<file path="config.mk">
export PLATFORM = asap7
export DESIGN_NAME = page_board_render
export DESIGN_NICKNAME = d
export VERILOG_FILES = /design/src/rtl/page_board_render.sv
export SDC_FILE = /design/constraint.sdc
export NUM_CORES = 1
export LEC_CHECK = 0
export BUFFER_PORTS_ARGS = -buffer_cell BUFx2_ASAP7_75t_R
export CAP_MARGIN = 15
export CORE_ASPECT_RATIO = 0.8
export CORE_MARGIN = 2.5
export CORE_UTILIZATION = 50
export CORNER = BC
export DETAILED_ROUTE_END_ITERATION = 16
export GPL_ROUTABILITY_DRIVEN = 0
export PLACE_DENSITY = 0.71
export SLEW_MARGIN = 0
export SYNTH_ARGS = -nofsm -noshare
export SYNTH_HDL_FRONTEND = slang
export SYNTH_SLANG_ARGS = --single-unit
</file>
<file path="constraint.sdc">
# times in ps, capacitances in fF
create_clock -name vga_clk -period 690 [get_ports vga_clk]
set_input_delay 0 -clock vga_clk [delete_from_list [all_inputs] [get_ports vga_clk]]
set_output_delay 0 -clock vga_clk [all_outputs]
set_load 1 [all_outputs]
</file>
<file path="src/rtl/page_board_render.sv">
// page_board_render: pipelined VGA renderer for the game board.
// Draws ROWS x COLS 2x-scaled digit tiles using an external synchronous font ROM.
// Ports:
//   vga_clk, vga_rst   pixel clock, async active-high reset
//   x_pos, y_pos       current pixel coordinate
//   total_number       active tiles per row (0 or >COLS means COLS)
//   status             packed tile digits, tile t at [4t+3:4t]
//   cur_player         player to move
//   cur_select         cursor tile index
//   selected           locked tile index
//   selecting          selected is valid
//   game_end           0 playing, 1 p0 won, 2 p1 won, 3 draw
//   rom_addr, rom_data font ROM address out, pixel bit back ROM_LAT cycles later
//   pixel_data         {B,G,R} colour, 2+ROM_LAT cycles after x_pos/y_pos
module page_board_render #(
    parameter int ROWS         = 2,
    parameter int COLS         = 5,
    parameter int TILE_W       = 80,
    parameter int TILE_H       = 128,
    parameter int ROW_Y0       = 86,
    parameter int ROW_PITCH    = 180,
    parameter int ROM_LAT      = 1,
    parameter int BLINK_FRAMES = 30,
    parameter int FLASH_FRAMES = 20,
    parameter int IDXW         = $clog2(ROWS * COLS)
) (
    input  logic                   vga_clk,
    input  logic                   vga_rst,
    input  logic [9:0]             x_pos,
    input  logic [9:0]             y_pos,
    input  logic [3:0]             total_number,
    input  logic [ROWS*COLS*4-1:0] status,
    input  logic                   cur_player,
    input  logic [IDXW-1:0]        cur_select,
    input  logic [IDXW-1:0]        selected,
    input  logic                   selecting,
    input  logic [1:0]             game_end,
    output logic [14:0]            rom_addr,
    input  logic                   rom_data,
    output logic [11:0]            pixel_data
);

    localparam int NT  = ROWS * COLS;
    localparam int FW  = $clog2(FLASH_FRAMES + 1);
    localparam int BW  = $clog2(BLINK_FRAMES);
    // Glyph is 32 source columns doubled, centred in the tile
    localparam int GX0 = (TILE_W - 64) / 2;

    typedef struct packed {
        logic        border;
        logic        glyph_en;
        logic [11:0] glyph_col;
        logic [11:0] bg;
    } flags_t;

    logic [NT*4-1:0] r_shadow;
    logic [FW-1:0]   r_flash [NT];
    logic [BW-1:0]   r_blink_cnt;
    logic            r_blink_phase;
    logic            r_primed;
    logic [14:0]     r_rom_addr;
    flags_t          r_dly [ROM_LAT+1];
    logic [11:0]     r_pix;

    logic [3:0]      w_n;
    logic [9:0]      w_left;
    logic            w_hit;
    logic            w_row_odd;
    logic            w_flash;
    logic [IDXW-1:0] w_tile;
    logic [6:0]      w_dx;
    logic [6:0]      w_dy;
    logic [3:0]      w_digit;
    logic            w_gbox;
    logic            w_edge;
    logic            w_fs;
    logic [4:0]      w_gx;
    logic [5:0]      w_gy;
    logic [14:0]     w_addr;
    flags_t          w_flags;

    assign w_n = (total_number == 4'd0 || int'(total_number) > COLS)
                 ? 4'(COLS) : total_number;
    assign w_left = 10'(320 - (TILE_W * int'(w_n)) / 2);

    // Tile hit test; digit and flash state come from the frame-frozen copy
    always_comb begin
        w_hit     = 1'b0;
        w_row_odd = 1'b0;
        w_tile    = '0;
        w_dx      = '0;
        w_dy      = '0;
        w_digit   = '0;
        w_flash   = 1'b0;
        for (int r = 0; r < ROWS; r++) begin
            for (int c = 0; c < COLS; c++) begin
                if (c < int'(w_n) &&
                    x_pos >= w_left + 10'(c * TILE_W) &&
                    x_pos <  w_left + 10'((c + 1) * TILE_W) &&
                    y_pos >= 10'(ROW_Y0 + r * ROW_PITCH) &&
                    y_pos <  10'(ROW_Y0 + r * ROW_PITCH + TILE_H)) begin
                    w_hit     = 1'b1;
                    w_row_odd = 1'(r);
                    w_tile    = IDXW'(r * COLS + c);
                    w_dx      = 7'(x_pos - w_left - 10'(c * TILE_W));
                    w_dy      = 7'(y_pos - 10'(ROW_Y0 + r * ROW_PITCH));
                    w_digit   = r_shadow[4*(r*COLS+c) +: 4];
                    w_flash   = r_flash[r*COLS+c] != '0;
                end
            end
        end
    end

    assign w_gbox = w_hit && w_dx >= 7'(GX0) && w_dx < 7'(GX0 + 64);
    assign w_gx   = 5'((w_dx - 7'(GX0)) >> 1);
    assign w_gy   = w_dy[6:1];
    assign w_addr = 15'(w_digit) * 15'd32 + 15'(w_gx) + 15'(w_gy) * 15'd320;
    assign w_edge = w_dx < 7'd4 || w_dx >= 7'(TILE_W - 4) ||
                    w_dy < 7'd4 || w_dy >= 7'(TILE_H - 4);
    assign w_fs   = x_pos == 10'd0 && y_pos == 10'd0;

    // Colour decisions made up front; only the ROM bit is applied late
    always_comb begin
        w_flags = '0;
        w_flags.border = w_hit && w_edge && w_tile == cur_select &&
                         game_end == 2'd0 && (!r_blink_phase || selecting);
        w_flags.glyph_en = w_gbox && w_digit <= 4'd9;
        if (w_flash)
            w_flags.glyph_col = 12'hf00;
        else if (selecting && w_tile == selected && game_end == 2'd0)
            w_flags.glyph_col = 12'h0f0;
        else
            w_flags.glyph_col = 12'h000;
        if (!w_hit)
            w_flags.bg = 12'hfff;
        else if ((game_end == 2'd1 && !w_row_odd) ||
                 (game_end == 2'd2 && w_row_odd))
            w_flags.bg = 12'h8f8;
        else if (game_end == 2'd3)
            w_flags.bg = 12'hccc;
        else if (w_row_odd == cur_player)
            w_flags.bg = 12'hfff;
        else
            w_flags.bg = 12'haaa;
    end

    // Frame-start bookkeeping: board snapshot, flash timers, cursor blink
    always_ff @(posedge vga_clk or posedge vga_rst) begin
        if (vga_rst) begin
            r_shadow      <= '0;
            r_primed      <= 1'b0;
            r_blink_cnt   <= '0;
            r_blink_phase <= 1'b0;
            for (int t = 0; t < NT; t++)
                r_flash[t] <= '0;
        end else if (w_fs) begin
            r_shadow <= status;
            r_primed <= 1'b1;
            if (r_blink_cnt == BW'(BLINK_FRAMES - 1)) begin
                r_blink_cnt   <= '0;
                r_blink_phase <= ~r_blink_phase;
            end else begin
                r_blink_cnt <= r_blink_cnt + BW'(1);
            end
            for (int t = 0; t < NT; t++) begin
                if (r_primed && status[4*t +: 4] != r_shadow[4*t +: 4])
                    r_flash[t] <= FW'(FLASH_FRAMES);
                else if (r_flash[t] != '0)
                    r_flash[t] <= r_flash[t] - FW'(1);
            end
        end
    end

    // Pixel pipeline: classify, wait out the ROM, compose
    always_ff @(posedge vga_clk or posedge vga_rst) begin
        if (vga_rst) begin
            r_rom_addr <= '0;
            r_pix      <= '0;
            for (int i = 0; i <= ROM_LAT; i++)
                r_dly[i] <= '0;
        end else begin
            r_rom_addr <= w_gbox ? w_addr : '0;
            r_dly[0]   <= w_flags;
            for (int i = 1; i <= ROM_LAT; i++)
                r_dly[i] <= r_dly[i-1];
            if (r_dly[ROM_LAT].border)
                r_pix <= 12'h00f;
            else if (r_dly[ROM_LAT].glyph_en && rom_data)
                r_pix <= r_dly[ROM_LAT].glyph_col;
            else
                r_pix <= r_dly[ROM_LAT].bg;
        end
    end

    assign rom_addr   = r_rom_addr;
    assign pixel_data = r_pix;

endmodule

</file>
# Word level (Yosys, flattened, before mapping)
# Index checks and enable logic that the tools add are counted.
[op_classes]
eq_ne = 17
reduce_logical = 96
bitwise = 1
n_lt_le_gt_ge = 27
n_mul = 2
n_addsub = 27
n_mux = 95
[ops]
columns = ["op", "count"]
rows = [
  ["7-bit 2-to-1 mux", 20],
  ["5-bit 2-to-1 mux", 21],
  ["4-bit 2-to-1 mux", 19],
  ["1-bit logical AND", 53],
  ["10-bit >= comparator", 5],
  ["10-bit less-than comparator", 5],
  ["5-bit nonzero test", 10],
  ["5-bit by 1-bit subtractor with 5-bit output, second input constant", 10],
  ["11-bit 2-to-1 mux", 4],
  ["4-bit inequality test", 10],
  ["12-bit 2-to-1 mux", 3],
  ["7-bit subtractor, second input constant", 4],
  ["1-bit 2-to-1 mux", 26],
  ["2-bit AND reduction", 11],
  ["10-bit by 8-bit adder with 10-bit output, second input constant", 2],
  ["10-bit by 9-bit adder with 10-bit output, second input constant", 2],
  ["10-bit zero test", 2],
  ["2-bit nonzero test", 10],
  ["10-bit by 15-bit adder with 15-bit output", 1],
  ["15-bit 2-to-1 mux", 1],
  ["7-bit >= comparator, second input constant", 2],
  ["7-bit by 3-bit less-than comparator with 1-bit output, second input constant", 2],
  ["10-bit by 7-bit adder with 10-bit output, second input constant", 1],
  ["9-bit by 5-bit adder with 10-bit output", 1],
  ["other kinds (30)", 40],
]
[totals]
in_bits = 79
regBits = 176
elab_cells = 289

# Logic depth before layout (Yosys ltp)
# Gate-level depths: netlist of the first run.
[depth]
depth_word = 28
depth_mapped = 24

# Least setup slack after synthesis of the first run
# No wires, ideal clock.
[synth_path]
kind = "input to register"
startpoint = "input port total_number[1]"
endpoint = "register r_rom_addr[13] (netlist: rom_addr[13])"
t_arrival_ps = 482.8
setup_ps = 15.0
slack_ps = 192.2
path_stages = 24
required_time_ps = 675.0
path_buffers = 3
cell_sequence = "BUFx3 > XNOR2x2 > OR3x1 > NAND2x1 > FAx1 > INVx1 > OA222x2 > AND3x1 > AO211x2 > OR3x1 > BUFx2 > AND3x2 > NAND2x1 > AO22x2 > BUFx4f > AND2x2 > OR2x2 > FAx1 > NOR3x1 > OA21x2 > OA21x2 > OR3x1 > OR5x1 > OAI21x1"
[synth_between]
elab_chain_cells = 24
[synth_rtl]
columns = ["item", "line_no", "rtl"]
rows = [
  ["from (decl)", "31", "input logic [3:0] total_number,"],
  ["4-bit by 3-bit > comparator with 1-bit output / 4-bit zero test (equally long branches)", "82", "assign w_n = (total_number == 4'd0 || int'(total_number) > COLS)"],
  ["1-bit logical OR", "82", ""],
  ["4-bit 2-to-1 mux *", "83", "? 4'(COLS) : total_number;"],
  ["3-bit by 4-bit multiplier with 7-bit output", "84", "assign w_left = 10'(320 - (TILE_W * int'(w_n)) / 2);"],
  ["9-bit by 10-bit subtractor with 10-bit output", "84", ""],
  ["10-bit by 7-bit adder with 10-bit output / 10-bit >= comparator (equally long branches)", "98, 99", ""],
  ["10-bit less-than comparator, or another cell as far along", "99", "x_pos < w_left + 10'((c + 1) * TILE_W) &&"],
  ["1-bit logical AND, on equally long branches", "98, 97", ""],
  ["1-bit logical AND, on equally long branches", "99, 98", ""],
  ["1-bit logical AND, on equally long branches", "100, 99", ""],
  ["7-bit 2-to-1 mux / 1-bit logical AND (equally long branches)", "97, 100", ""],
  ["7-bit 2-to-1 mux (9 in a row)", "97", "if (c < int'(w_n) &&"],
  ["6-bit by 4-bit subtractor with 6-bit output / 7-bit by 4-bit >= comparator with 1-bit output (equally long branches)", "115, 114", ""],
  ["9-bit by 5-bit adder with 10-bit output / 1-bit logical AND (equally long branches)", "117, 114", ""],
  ["10-bit by 15-bit adder with 15-bit output / 1-bit logical AND (equally long branches)", "117, 114", ""],
  ["15-bit 2-to-1 mux *", "182", "r_rom_addr <= w_gbox ? w_addr : '0;"],
  ["to (signal assigned)", "182", ""],
  ["to (decl)", "61", "logic [14:0] r_rom_addr;"],
]
# Every way passes the cells marked *; elsewhere a longest branch is shown, timed or not.
# A chain may end at the register's enable or synchronous reset.

# Final worst setup path of the first run
# Same ends and word-level chain as after synthesis.

==> results.ini, run 1 <==
[outcome]
status = finished, final reports clean

[clock_network]
postCtsResizedCells = 0
clk_latency_ps = 65
htree_levels = 4
cts_root_buffer = BUFx4
cts_buffers = 17
cts_max_path_buffers = 2
cts_tree = built
cts_sinks = 146
cts.clk_slew.worst_paths_ps = 13

[detailed_routing]
drtAntennaViolNets = 0
drt_iter0_drc = 281
wl_m2_mm = 1.370
viasPerCell = 7.193
post_drt_wl_per_cell_um = 2.188
drtPass1Iterations = 4
num_vias = 11912
m4_length_um = 405
drc_errors = 0
drt-total-wl_mm = 3.624
wl_m3_mm = 1.735

[power]
power_density_mw_per_mm2 = 4695
power.leakage_nw = 113.6
combPwrFrac = 0.289
switching_share = 0.3162
p_clk_frac = 0.374
switchingPower_w = 0.0002753
p_int_w = 0.0005952
power.share.sequential = 0.337
peakVddDrop_mv = 1.766

[grt]
grt_pass1_wl_mm = 5.614
grt_overflow = 0
first_global_vias = 10635
grt.total_usage = 0.08759
grt_max_degree = 66

[sta]
worstMarginPinSlew_ps = 219.8
rsz0062_at_grt = false
fmax_ghz = 1.991
fin_setup_tns_ps = 0
finalHoldViolations = 0
min_period_ps = 502.2
max-slew-margin-rel = 0.3133
setup_viol = 0
finalMaxSlewViolations = 0
min_period_over_period = 0.7279
fin_skew_ps = 4.809

[synth]
synth_top_flop_cell = DFFASRHQNx1
syn-cell-area_um2 = 147.8
ys_ff_latch = 146
synth-seq-area-share = 0.3744
yosysWarnings = 1
ys_types = 53
async_reset_ff_frac = 1.000
syn_area_per_cell_um2 = 0.1397
syn-instance-count = 1058

[min_path]
holdCritPathClass = input port to register

[final_layout]
nFillCells = 1433
drive_above_1_share = 0.4475
num_antenna_cells = 0
final_nets = 1613
fin_cells = 1656
syn2layout_area_growth_pct = 25.45

[placement]
dpl.cell_count = 1376
place_hpwl_mm = 2.529
port_buffers = 105

[floorplanning]
die-width_um = 24.22
placementRows = 56
start_util = 0.5100
die_h_um = 20.38
core_um2 = 289.9
design.die.area_um2 = 493.7
boundaryPins = 106

[critical_path]
arrival_ps = 549
path_class = input port to register
rr_worst_depth = 10
startpoint_type = input port
r2r_slack_ps = 416
critPathLaunch = total_number[1]
max_stage_delay_ps = 42
crit_end = rom_addr[13]
crit_slowest_cell = OR4x1
crit_path_end_kind = register
required_ps = 737
crit_chain = BUFx2, INVx1, OR4x1, NAND2x1, FAx1, INVx1, OA222x2, AND3x1, AO211x2, OR3x1, AND3x2, AND2x2, AO21x1, XNOR2x2, AND2x2, FAx1, NOR3x1, OA21x2, OA21x2, OR3x1, OR5x1, OAI21x1
crit_fanout = 15
reg2reg_from = r_shadow[1]
r2r_end = rom_addr[8]

[flow_run]
maxCapViolCount = 0

==> worst max-delay path, delay by kind of cell <==
family	cells	cell delay, ps
xor+xnor	1	30
simple gates	10	269
fa+ha+maj	2	49
buf+inv	3	61
compound gates	6	133
==> final cells by class <==
type	instances	area (µm²)	share of cell area
Multi-Input combinational cell	758	83.73	0.4515
Sequential cell	146	55.35	0.2985
Timing Repair Buffer	357	26.32	0.1419
Clock buffer	21	4.243	0.02288
Inverter	104	4.636	0.02500
Clock inverter	11	1.473	0.007941
Tap cell	112	3.266	0.01761
Tie cell	147	6.430	0.03467
==> worst min-delay path by stage <==
stage	from	slack, ps	end	depth (start not counted)
2_1_floorplan	x_pos[1]	-1	rom_addr[0]	1
3_3_place_gp	x_pos[1]	12	rom_addr[0]	2
3_5_place_dp	x_pos[1]	13	rom_addr[0]	2
4_1_cts	status[27]	0.02	r_shadow[27]	6
5_1_grt	status[27]	0.1	r_shadow[27]	6
6_report	status[38]	2	r_shadow[38]	6
==> synthesized netlist by cell type (3+ instances only) <==
master	n	area, µm²
OR5x1	6	0.6998
OA222x2	6	1.050
AOI211x1	7	1.225
AO32x1	11	1.283
OA211x2	24	2.799
AND5x1	3	0.3499
AO221x1	9	1.312
AND3x1	40	3.499
NOR3x1	9	1.443
AO21x1	81	7.086
AO211x2	4	0.9331
OR4x1	22	2.245
BUFx6f	5	0.7290
BUFx3	3	0.2624
DFFASRHQNx1	146	55.35
INVx1	102	4.461
BUFx2	38	2.770
NOR2x1	34	2.974
NAND3x1	6	0.9623
NAND2x1	93	8.136
OA22x2	13	1.895
AOI22x1	3	0.4374
OR2x2	35	3.062
OR3x1	38	3.324
MAJx2	3	0.3937
AND4x1	24	2.449
AOI21x1	36	4.199
AND2x2	43	3.762
XNOR2x2	34	5.453
FAx1	3	0.6124
BUFx4f	3	0.3499
OAI21x1	29	3.383
OA21x2	68	6.940
XOR2x2	51	8.179
==> per-layer routing <==
metal  part of all wire  GRT usage
M2                 0.38     0.2045
M3                 0.48     0.1721
M4                 0.11    0.02894
M5                0.031    0.02179
M6                    0          0
M7                    0          0
==> timing repair <==
action,CTS,global route
endpoints found under the setup margin,0,0
hold buffers,247,1
endpoints found under the hold margin,158,2
setup buffers,0,0
==> state kept, by name (all words and copies together) (netlist names) <==
signal	count
r_primed	1
r_shadow	40
r_blink_cnt	5
rom_addr	15
pixel_data	12
r_flash	50
r_blink_phase	1
r_dly	22
==> layout by cell type, fill, tap and decap left out, types with 4 or more instances in the layout <==
cell type      n
BUFx2        353
TIEHIx1      147
DFFASRHQNx1  146
INVx1        101
NAND2x1       93
AO21x1        81
OA21x2        68
XOR2x2        51
AND2x2        43
AND3x1        40
OR3x1         37
AOI21x1       36
OR2x2         35
NOR2x1        34
XNOR2x2       34
OAI21x1       29
AND4x1        24
OA211x2       24
OR4x1         22
BUFx10        16
OA22x2        13
AO32x1        11
NOR3x1         9
AO221x1        9
AOI211x1       7
NAND3x1        6
INVx3          6
OR5x1          6
OA222x2        6
INVx5          6
AO211x2        4
==> power by group through the flow <==
stage          clock (W)  combinational [W]  sequential (W)
2_1_floorplan          0           0.000178        0.000303
3_3_place_gp           0           0.000221        0.000300
3_5_place_dp           0           0.000223        0.000300
4_1_cts         0.000327           0.000250        0.000294
5_1_grt         0.000337           0.000264        0.000294
6_report        0.000325           0.000252        0.000293
==> stage by stage <==
stage	instance area (µm²)	setup slack (ps)	total power (W)	util	hold slack, ps
after floorplan	154.2	192.2	0.0004816	-	-1.215
after global placement	161.3	139.6	0.0005214	0.5566	12.42
after detailed placement	161.6	131.1	0.0005232	0.5577	12.79
after CTS	185.4	194.5	0.0008705	0.6395	0.01665
after global routing	185.4	175.1	0.0008957	0.6398	0.1398
final	185.4	187.8	0.0008706	0.6398	2.129
==> logic make-up after synthesis <==
family / after synthesis / synth area share
other cells: 1 / 0.0002959
buf+inv: 153 / 0.05898
flops: 146 / 0.3744
compound gates: 302 / 0.2321
simple gates: 363 / 0.2329
fa+ha+maj: 6 / 0.006805
xor+xnor: 87 / 0.09459
Power figures use the tool's default switching activity.
==> run 2, diff against run 1 <==
--- a/config.mk
+++ b/config.mk
@@ -5,6 +5,7 @@
 export SDC_FILE = /design/constraint.sdc
 export NUM_CORES = 1
 export LEC_CHECK = 0
+export ABC_AREA = 1
 export BUFFER_PORTS_ARGS = -buffer_cell BUFx2_ASAP7_75t_R
 export CAP_MARGIN = 15
 export CORE_ASPECT_RATIO = 0.8
==> constraint.sdc (replaced) <==
# times in ps, capacitances in fF
create_clock -name vga_clk -period 470 [get_ports vga_clk]
set_input_delay 0 -clock vga_clk [delete_from_list [all_inputs] [get_ports vga_clk]]
set_output_delay 0 -clock vga_clk [all_outputs]
set_load 1 [all_outputs]
==> run 2 against run 1 <==
Against the previous run: cell count is 6.2% higher; synthesized cell count is 6.5% higher; combinational power is 51% higher; critical endpoint is now rom_addr[12]; critical path type unchanged; clock power is 47% higher.
==> results.ini, run 2 <==
[critical_path]
r2r_end = rom_addr[12]
path_class = input port to register
reg2reg_from = r_shadow[25]
crit_fanout = 7
r2r_slack_ps = 201
crit_path_end_kind = register
arrival_ps = 460
startpoint_type = input port
rr_worst_depth = 11
required_ps = 515

[grt]
grt_pass1_wl_mm = 5.356
m3_usage = 0.1631
grt_overflow = 0
grt_util_m4 = 0.02496
grt.total_usage = 0.08290
first_global_vias = 10750
busiest_layer = M2
grt_max_degree = 57
use_m2 = 0.1921

[synth]
ys_types = 41
syn-cell-area_um2 = 147.5
syn-instance-count = 1127
synth_comb_area_leader = simple AND/OR/NAND/NOR gates
synth-simple-area-share = 0.2688
yosysWarnings = 1
yosysTopAreaCellShare = 0.3751
ys_ff_latch = 146
async_reset_ff_frac = 1.000
yosys.area.top_type = DFFASRHQNx1
synth_top_flop_cell = DFFASRHQNx1
synthTopCellsByArea = DFFASRHQNx1, NOR2x1, AO21x1
syn_area_per_cell_um2 = 0.1309
synth-seq-area-share = 0.3751
synth_fa_ha_area_frac = 0.004151
synth_compound_area_frac = 0.2020
synth_xor_area_frac = 0.07521
synthTopCellsByCount = INVx1, DFFASRHQNx1, NOR2x1
synth_most_common_cell = INVx1

[detailed_routing]
drtPass1Iterations = 4
num_vias = 11683
drt-total-wl_mm = 3.392
drtAntennaViolNets = 0
drt_iter0_drc = 227
viasPerCell = 6.642
post_drt_wl_per_cell_um = 1.928
drc_errors = 0

[sta]
max-slew-margin-rel = 0.5656
worstMarginPinSlew_ps = 139.0
finalMaxSlewViolations = 0
hold_ws_ps = 2.504
fmax_ghz = 2.413
finalHoldViolations = 0
setup_viol = 0
min_period_ps = 414.4
rsz0062_at_grt = false
fin_setup_tns_ps = 0
fin_ws_ps = 55.56
fin_skew_ps = 6.046
min_period_over_period = 0.8818

[final_layout]
reg_top3 = r_flash (50), r_shadow (40), r_dly (22)
largest-register = r_flash
syn2layout_area_growth_pct = 27.78
mostFrequentLayoutCells = BUFx2, INVx1, TIEHIx1
final_nets = 1716
nFillCells = 1510
fin_cells = 1759
num_antenna_cells = 0
layout_commonest_cell = BUFx2
largest_register_ffs = 50
drive_above_1_share = 0.3576

[power]
switching_share = 0.3436
power.share.sequential = 0.317
switchingPower_w = 0.0004314
p_clk_frac = 0.380
combPwrFrac = 0.303
peakVddDrop_mv = 3.157
power.leakage_nw = 110.0
power_density_mw_per_mm2 = 6661
p_int_w = 0.0008243

[clock_network]
cts_sinks = 146
htree_levels = 4
cts_root_buffer = BUFx4
cts_tree = built
cts_max_path_buffers = 2
cts_buffers = 17
clk_latency_ps = 67
cts.clk_slew.worst_paths_ps = 13
postCtsHoldBufs = 236
post_cts.repair.setup_buffers = 0
postCtsResizedCells = 0

[placement]
dpl.cell_count = 1491
place_hpwl_mm = 2.553
port_buffers = 105
place_ws_ps = -3.960

[min_path]
hold_depth = 6
hp-start = status[35]
hold_end = r_shadow[35]
holdCritPathClass = input port to register

[flow_run]
maxCapViolCount = 0

[outcome]
status = finished, final reports clean

[floorplanning]
die_h_um = 20.36
design.die.area_um2 = 492.9
start_util = 0.5104
boundaryPins = 106
core_um2 = 289.0
die-width_um = 24.21
placementRows = 56

-- run 2: cell type report --
cell class                 count  area [µm²]  area share
clock buffer                  21       4.184     0.02220
timing repair buffer         369       27.60      0.1464
inverter                     197       8.821     0.04679
tap                          112       3.266     0.01732
sequential                   146       55.35      0.2936
clock inverter                11       1.706    0.009049
multi-input combinational    756       81.17      0.4306
tie                          147       6.430     0.03411
-- run 2: power groups by stage --
stage | clock [W] | combinational (W) | sequential, W
4_1_cts | 0.000479 | 0.000380 | 0.000398
3_3_place_gp | 0 | 0.000342 | 0.000406
6_report | 0.000477 | 0.000381 | 0.000398
3_5_place_dp | 0 | 0.000345 | 0.000406
2_1_floorplan | 0 | 0.000266 | 0.000409
5_1_grt | 0.000495 | 0.000399 | 0.000399
-- run 2: worst max path at each step --
stage / cells after the start / start / slack [ps] / endpoint
after floorplan: 25 / total_number[2] / 11 / rom_addr[12]
after global placement: 26 / total_number[1] / 5 / rom_addr[12]
after detailed placement: 26 / total_number[1] / -4 / rom_addr[12]
after CTS: 26 / total_number[1] / 57 / rom_addr[12]
after global routing: 26 / total_number[1] / 35 / rom_addr[12]
final: 26 / total_number[1] / 56 / rom_addr[12]
-- run 2: cells by family (layout without fill, tap and decap cells) --
group	count (synthesis)	after routing
other	1	147
DFF	146	146
adders and majority gates	3	3
buffers and inverters	224	598
xor gates and xnor gates	69	69
and+or+nand+nor	407	407
AOI/OAI and AO/OA	277	277
-- run 2: per-layer routing --
metal  vias to the layer above  routed length [µm]
M2                        6392                1281
M6                           0                   0
M1                        4517                   -
M7                           -                   0
M3                         675                1597
M5                           0                 143
M4                          99                 370
-- run 2: stage by stage --
| stage | util | power (W) | instance area (µm²) |
|---|---|---|---|
| final | 0.6522 | 0.001256 | 188.5 |
| after CTS | 0.6522 | 0.001258 | 188.5 |
| after global placement | 0.5712 | 0.0007486 | 165.1 |
| after detailed placement | 0.5723 | 0.0007512 | 165.4 |
| after global routing | 0.6522 | 0.001293 | 188.5 |
| after floorplan | - | 0.0006757 | 153.9 |
-- run 2: worst max-delay path, stage by stage --
cell	delay, ps
BUFx2	19
AOI21x1	27
NAND3x1	25
NAND2x2	10
FAx1	24
INVx1	12
AOI21x1	12
NOR2x1	10
NAND2x1	11
AOI21x1	14
OAI21x1	18
INVx1	10
NAND2x1	18
AOI21x1	13
NOR2x2	17
NAND2x2	18
NOR2x2	21
NOR2x2	18
NAND2x2	14
AOI21x1	14
FAx1	47
INVx1	21
NAND2x1	9
OR4x1	27
AND2x2	18
NOR2x1	7
==> run 3, diff against run 2 <==
--- a/config.mk
+++ b/config.mk
@@ -15,6 +15,7 @@
 export DETAILED_ROUTE_END_ITERATION = 16
 export GPL_ROUTABILITY_DRIVEN = 0
 export PLACE_DENSITY = 0.71
+export RECOVER_POWER = 100
 export SLEW_MARGIN = 0
 export SYNTH_ARGS = -nofsm -noshare
 export SYNTH_HDL_FRONTEND = slang
==> run 3 against run 2 <==
Against the previous run: power fell by 0.19%; critical path depth fell by 2; cell count did not move; clock power barely moved; largest cell class unchanged.
==> results.ini, run 3 (same netlist as run 2, synthesis figures left out) <==
[detailed_routing]
drc_errors = 0
num_vias = 11685
drt-total-wl_mm = 3.392
post_drt_wl_per_cell_um = 1.928
drtAntennaViolNets = 0
viasPerCell = 6.643
drtPass1Iterations = 4
drt_iter0_drc = 194

[final_layout]
post-route-util = 0.6503
final_nets = 1716
mostFrequentLayoutCells = BUFx2, INVx1, TIEHIx1
largest_register_ffs = 50
drive_above_1_share = 0.3558
fin_cells = 1759
num_antenna_cells = 0
syn2layout_area_growth_pct = 27.40
nFillCells = 1519
reg_top3 = r_flash (50), r_shadow (40), r_dly (22)
layout_commonest_cell = BUFx2
largest-register = r_flash

[floorplanning]
placementRows = 56
design.die.area_um2 = 492.9
core_um2 = 289.0
die-width_um = 24.21
die_h_um = 20.36
start_util = 0.5104
boundaryPins = 106

[power]
power.share.sequential = 0.318
peakVddDrop_mv = 3.162
p_int_w = 0.0008235
p_total_w = 0.001253
combPwrFrac = 0.302
power.leakage_nw = 109.2
power_density_mw_per_mm2 = 6668
switching_share = 0.3429
p_clk_frac = 0.380
switchingPower_w = 0.0004298

[critical_path]
startpoint_type = input port
crit_fanout = 7
path_class = input port to register
crit_path_end_kind = register
reg2reg_from = r_shadow[25]
critPathLaunch = total_number[1]
arrival_ps = 478
required_ps = 516

[sta]
min_period_ps = 431.3
fin_skew_ps = 6.984
finalHoldViolations = 0
setup_viol = 0
hold_ws_ps = 2.197
min_period_over_period = 0.9176
max-slew-margin-rel = 0.3260
worstMarginPinSlew_ps = 215.7
finalMaxSlewViolations = 0
fmax_ghz = 2.319
fin_ws_ps = 38.74
rsz0062_at_grt = false

[clock_network]
cts.clk_slew.worst_paths_ps = 13
cts_max_path_buffers = 2
postCtsResizedCells = 0
post_cts.repair.setup_buffers = 0
cts_buffers = 17
cts_root_buffer = BUFx4
htree_levels = 4
cts_tree = built
cts_sinks = 146
clk_latency_ps = 68

[grt]
first_global_vias = 10750
grt.total_usage = 0.08290
grt_overflow = 0
grt_pass1_wl_mm = 5.356
grt_max_degree = 57

[outcome]
status = finished, final reports clean

[placement]
dpl.cell_count = 1491
place_hpwl_mm = 2.553
port_buffers = 105
place_ws_ps = -3.960

[min_path]
holdCritPathClass = input port to register
hp-start = status[35]

[flow_run]
maxCapViolCount = 0

==> run 3: routing by layer <==
| metal | vias to the layer above | wire (µm) | GRT usage |
|---|---|---|---|
| M7 | - | 0 | 0 |
| M1 | 4518 | - | - |
| M4 | 116 | 386 | 0.02496 |
| M6 | 0 | 0 | 0 |
| M5 | 2 | 143 | 0.02454 |
| M3 | 676 | 1592 | 0.1631 |
| M2 | 6373 | 1268 | 0.1921 |
==> run 3: worst paths after layout <==
kind | endpoint | slack, ps | depth (start not counted)
min in group asynchronous | r_flash[0] | 41 | 8
max in group asynchronous | r_flash[45] | 360 | 8
hold reg to reg | r_dly[10] | 28 | 1
setup reg to reg | rom_addr[12] | 200 | 11
setup / recovery | rom_addr[13] | 39 | 24
hold / removal | r_shadow[35] | 2 | 6
==> run 3: repair_timing <==
| item | 4_1_cts | 5_1_grt |
|---|---|---|
| hold buffers | 236 | 0 |
| hold endpoints to repair | 158 | 0 |
| endpoints found under the setup margin | 0 | 0 |
==> run 3: layout make-up <==
cell class                      instances  area, µm²  share of cell area
Multi-Input combinational cell        756      81.05              0.4312
Sequential cell                       146      55.35              0.2944
Timing Repair Buffer                  369      27.19              0.1447
Inverter                              197      8.792             0.04677
Tie cell                              147      6.430             0.03421
Clock buffer                           21      4.184             0.02226
Tap cell                              112      3.266             0.01738
Clock inverter                         11      1.706            0.009075
==> run 3: through the flow <==
stage | setup TNS, ps | cell area, µm²
2_1_floorplan | 0 | 153.9
6_report | 0 | 188.0
3_3_place_gp | 0 | 165.1
4_1_cts | 0 | 188.5
3_5_place_dp | -3.960 | 165.4
5_1_grt | 0 | 188.0
==> run 3: critical path, cell delays in order <==
cell,delay [ps]
BUFx2,19
AOI21x1,27
NAND3x1,25
NAND2x2,10
FAx1,24
INVx1,12
AOI21x1,12
NOR2x1,10
NAND2x1,10
AOI21x1,14
NOR3x1,17
NAND2x1,17
AOI21x1,15
NOR2x2,17
NAND2x1,37
NOR2x2,28
NOR2x2,18
NAND2x1,15
AOI21x1,19
FAx1,45
INVx1,20
NAND3x1,27
NOR3x1,19
NOR2x1,10
==> run 3: power by group through the flow <==
stage / Clock, W / Combinational, W / Sequential, W
2_1_floorplan: 0 / 0.000266 / 0.000409
3_3_place_gp: 0 / 0.000342 / 0.000406
3_5_place_dp: 0 / 0.000345 / 0.000406
4_1_cts: 0.000479 / 0.000380 / 0.000398
5_1_grt: 0.000495 / 0.000397 / 0.000399
6_report: 0.000477 / 0.000378 / 0.000398
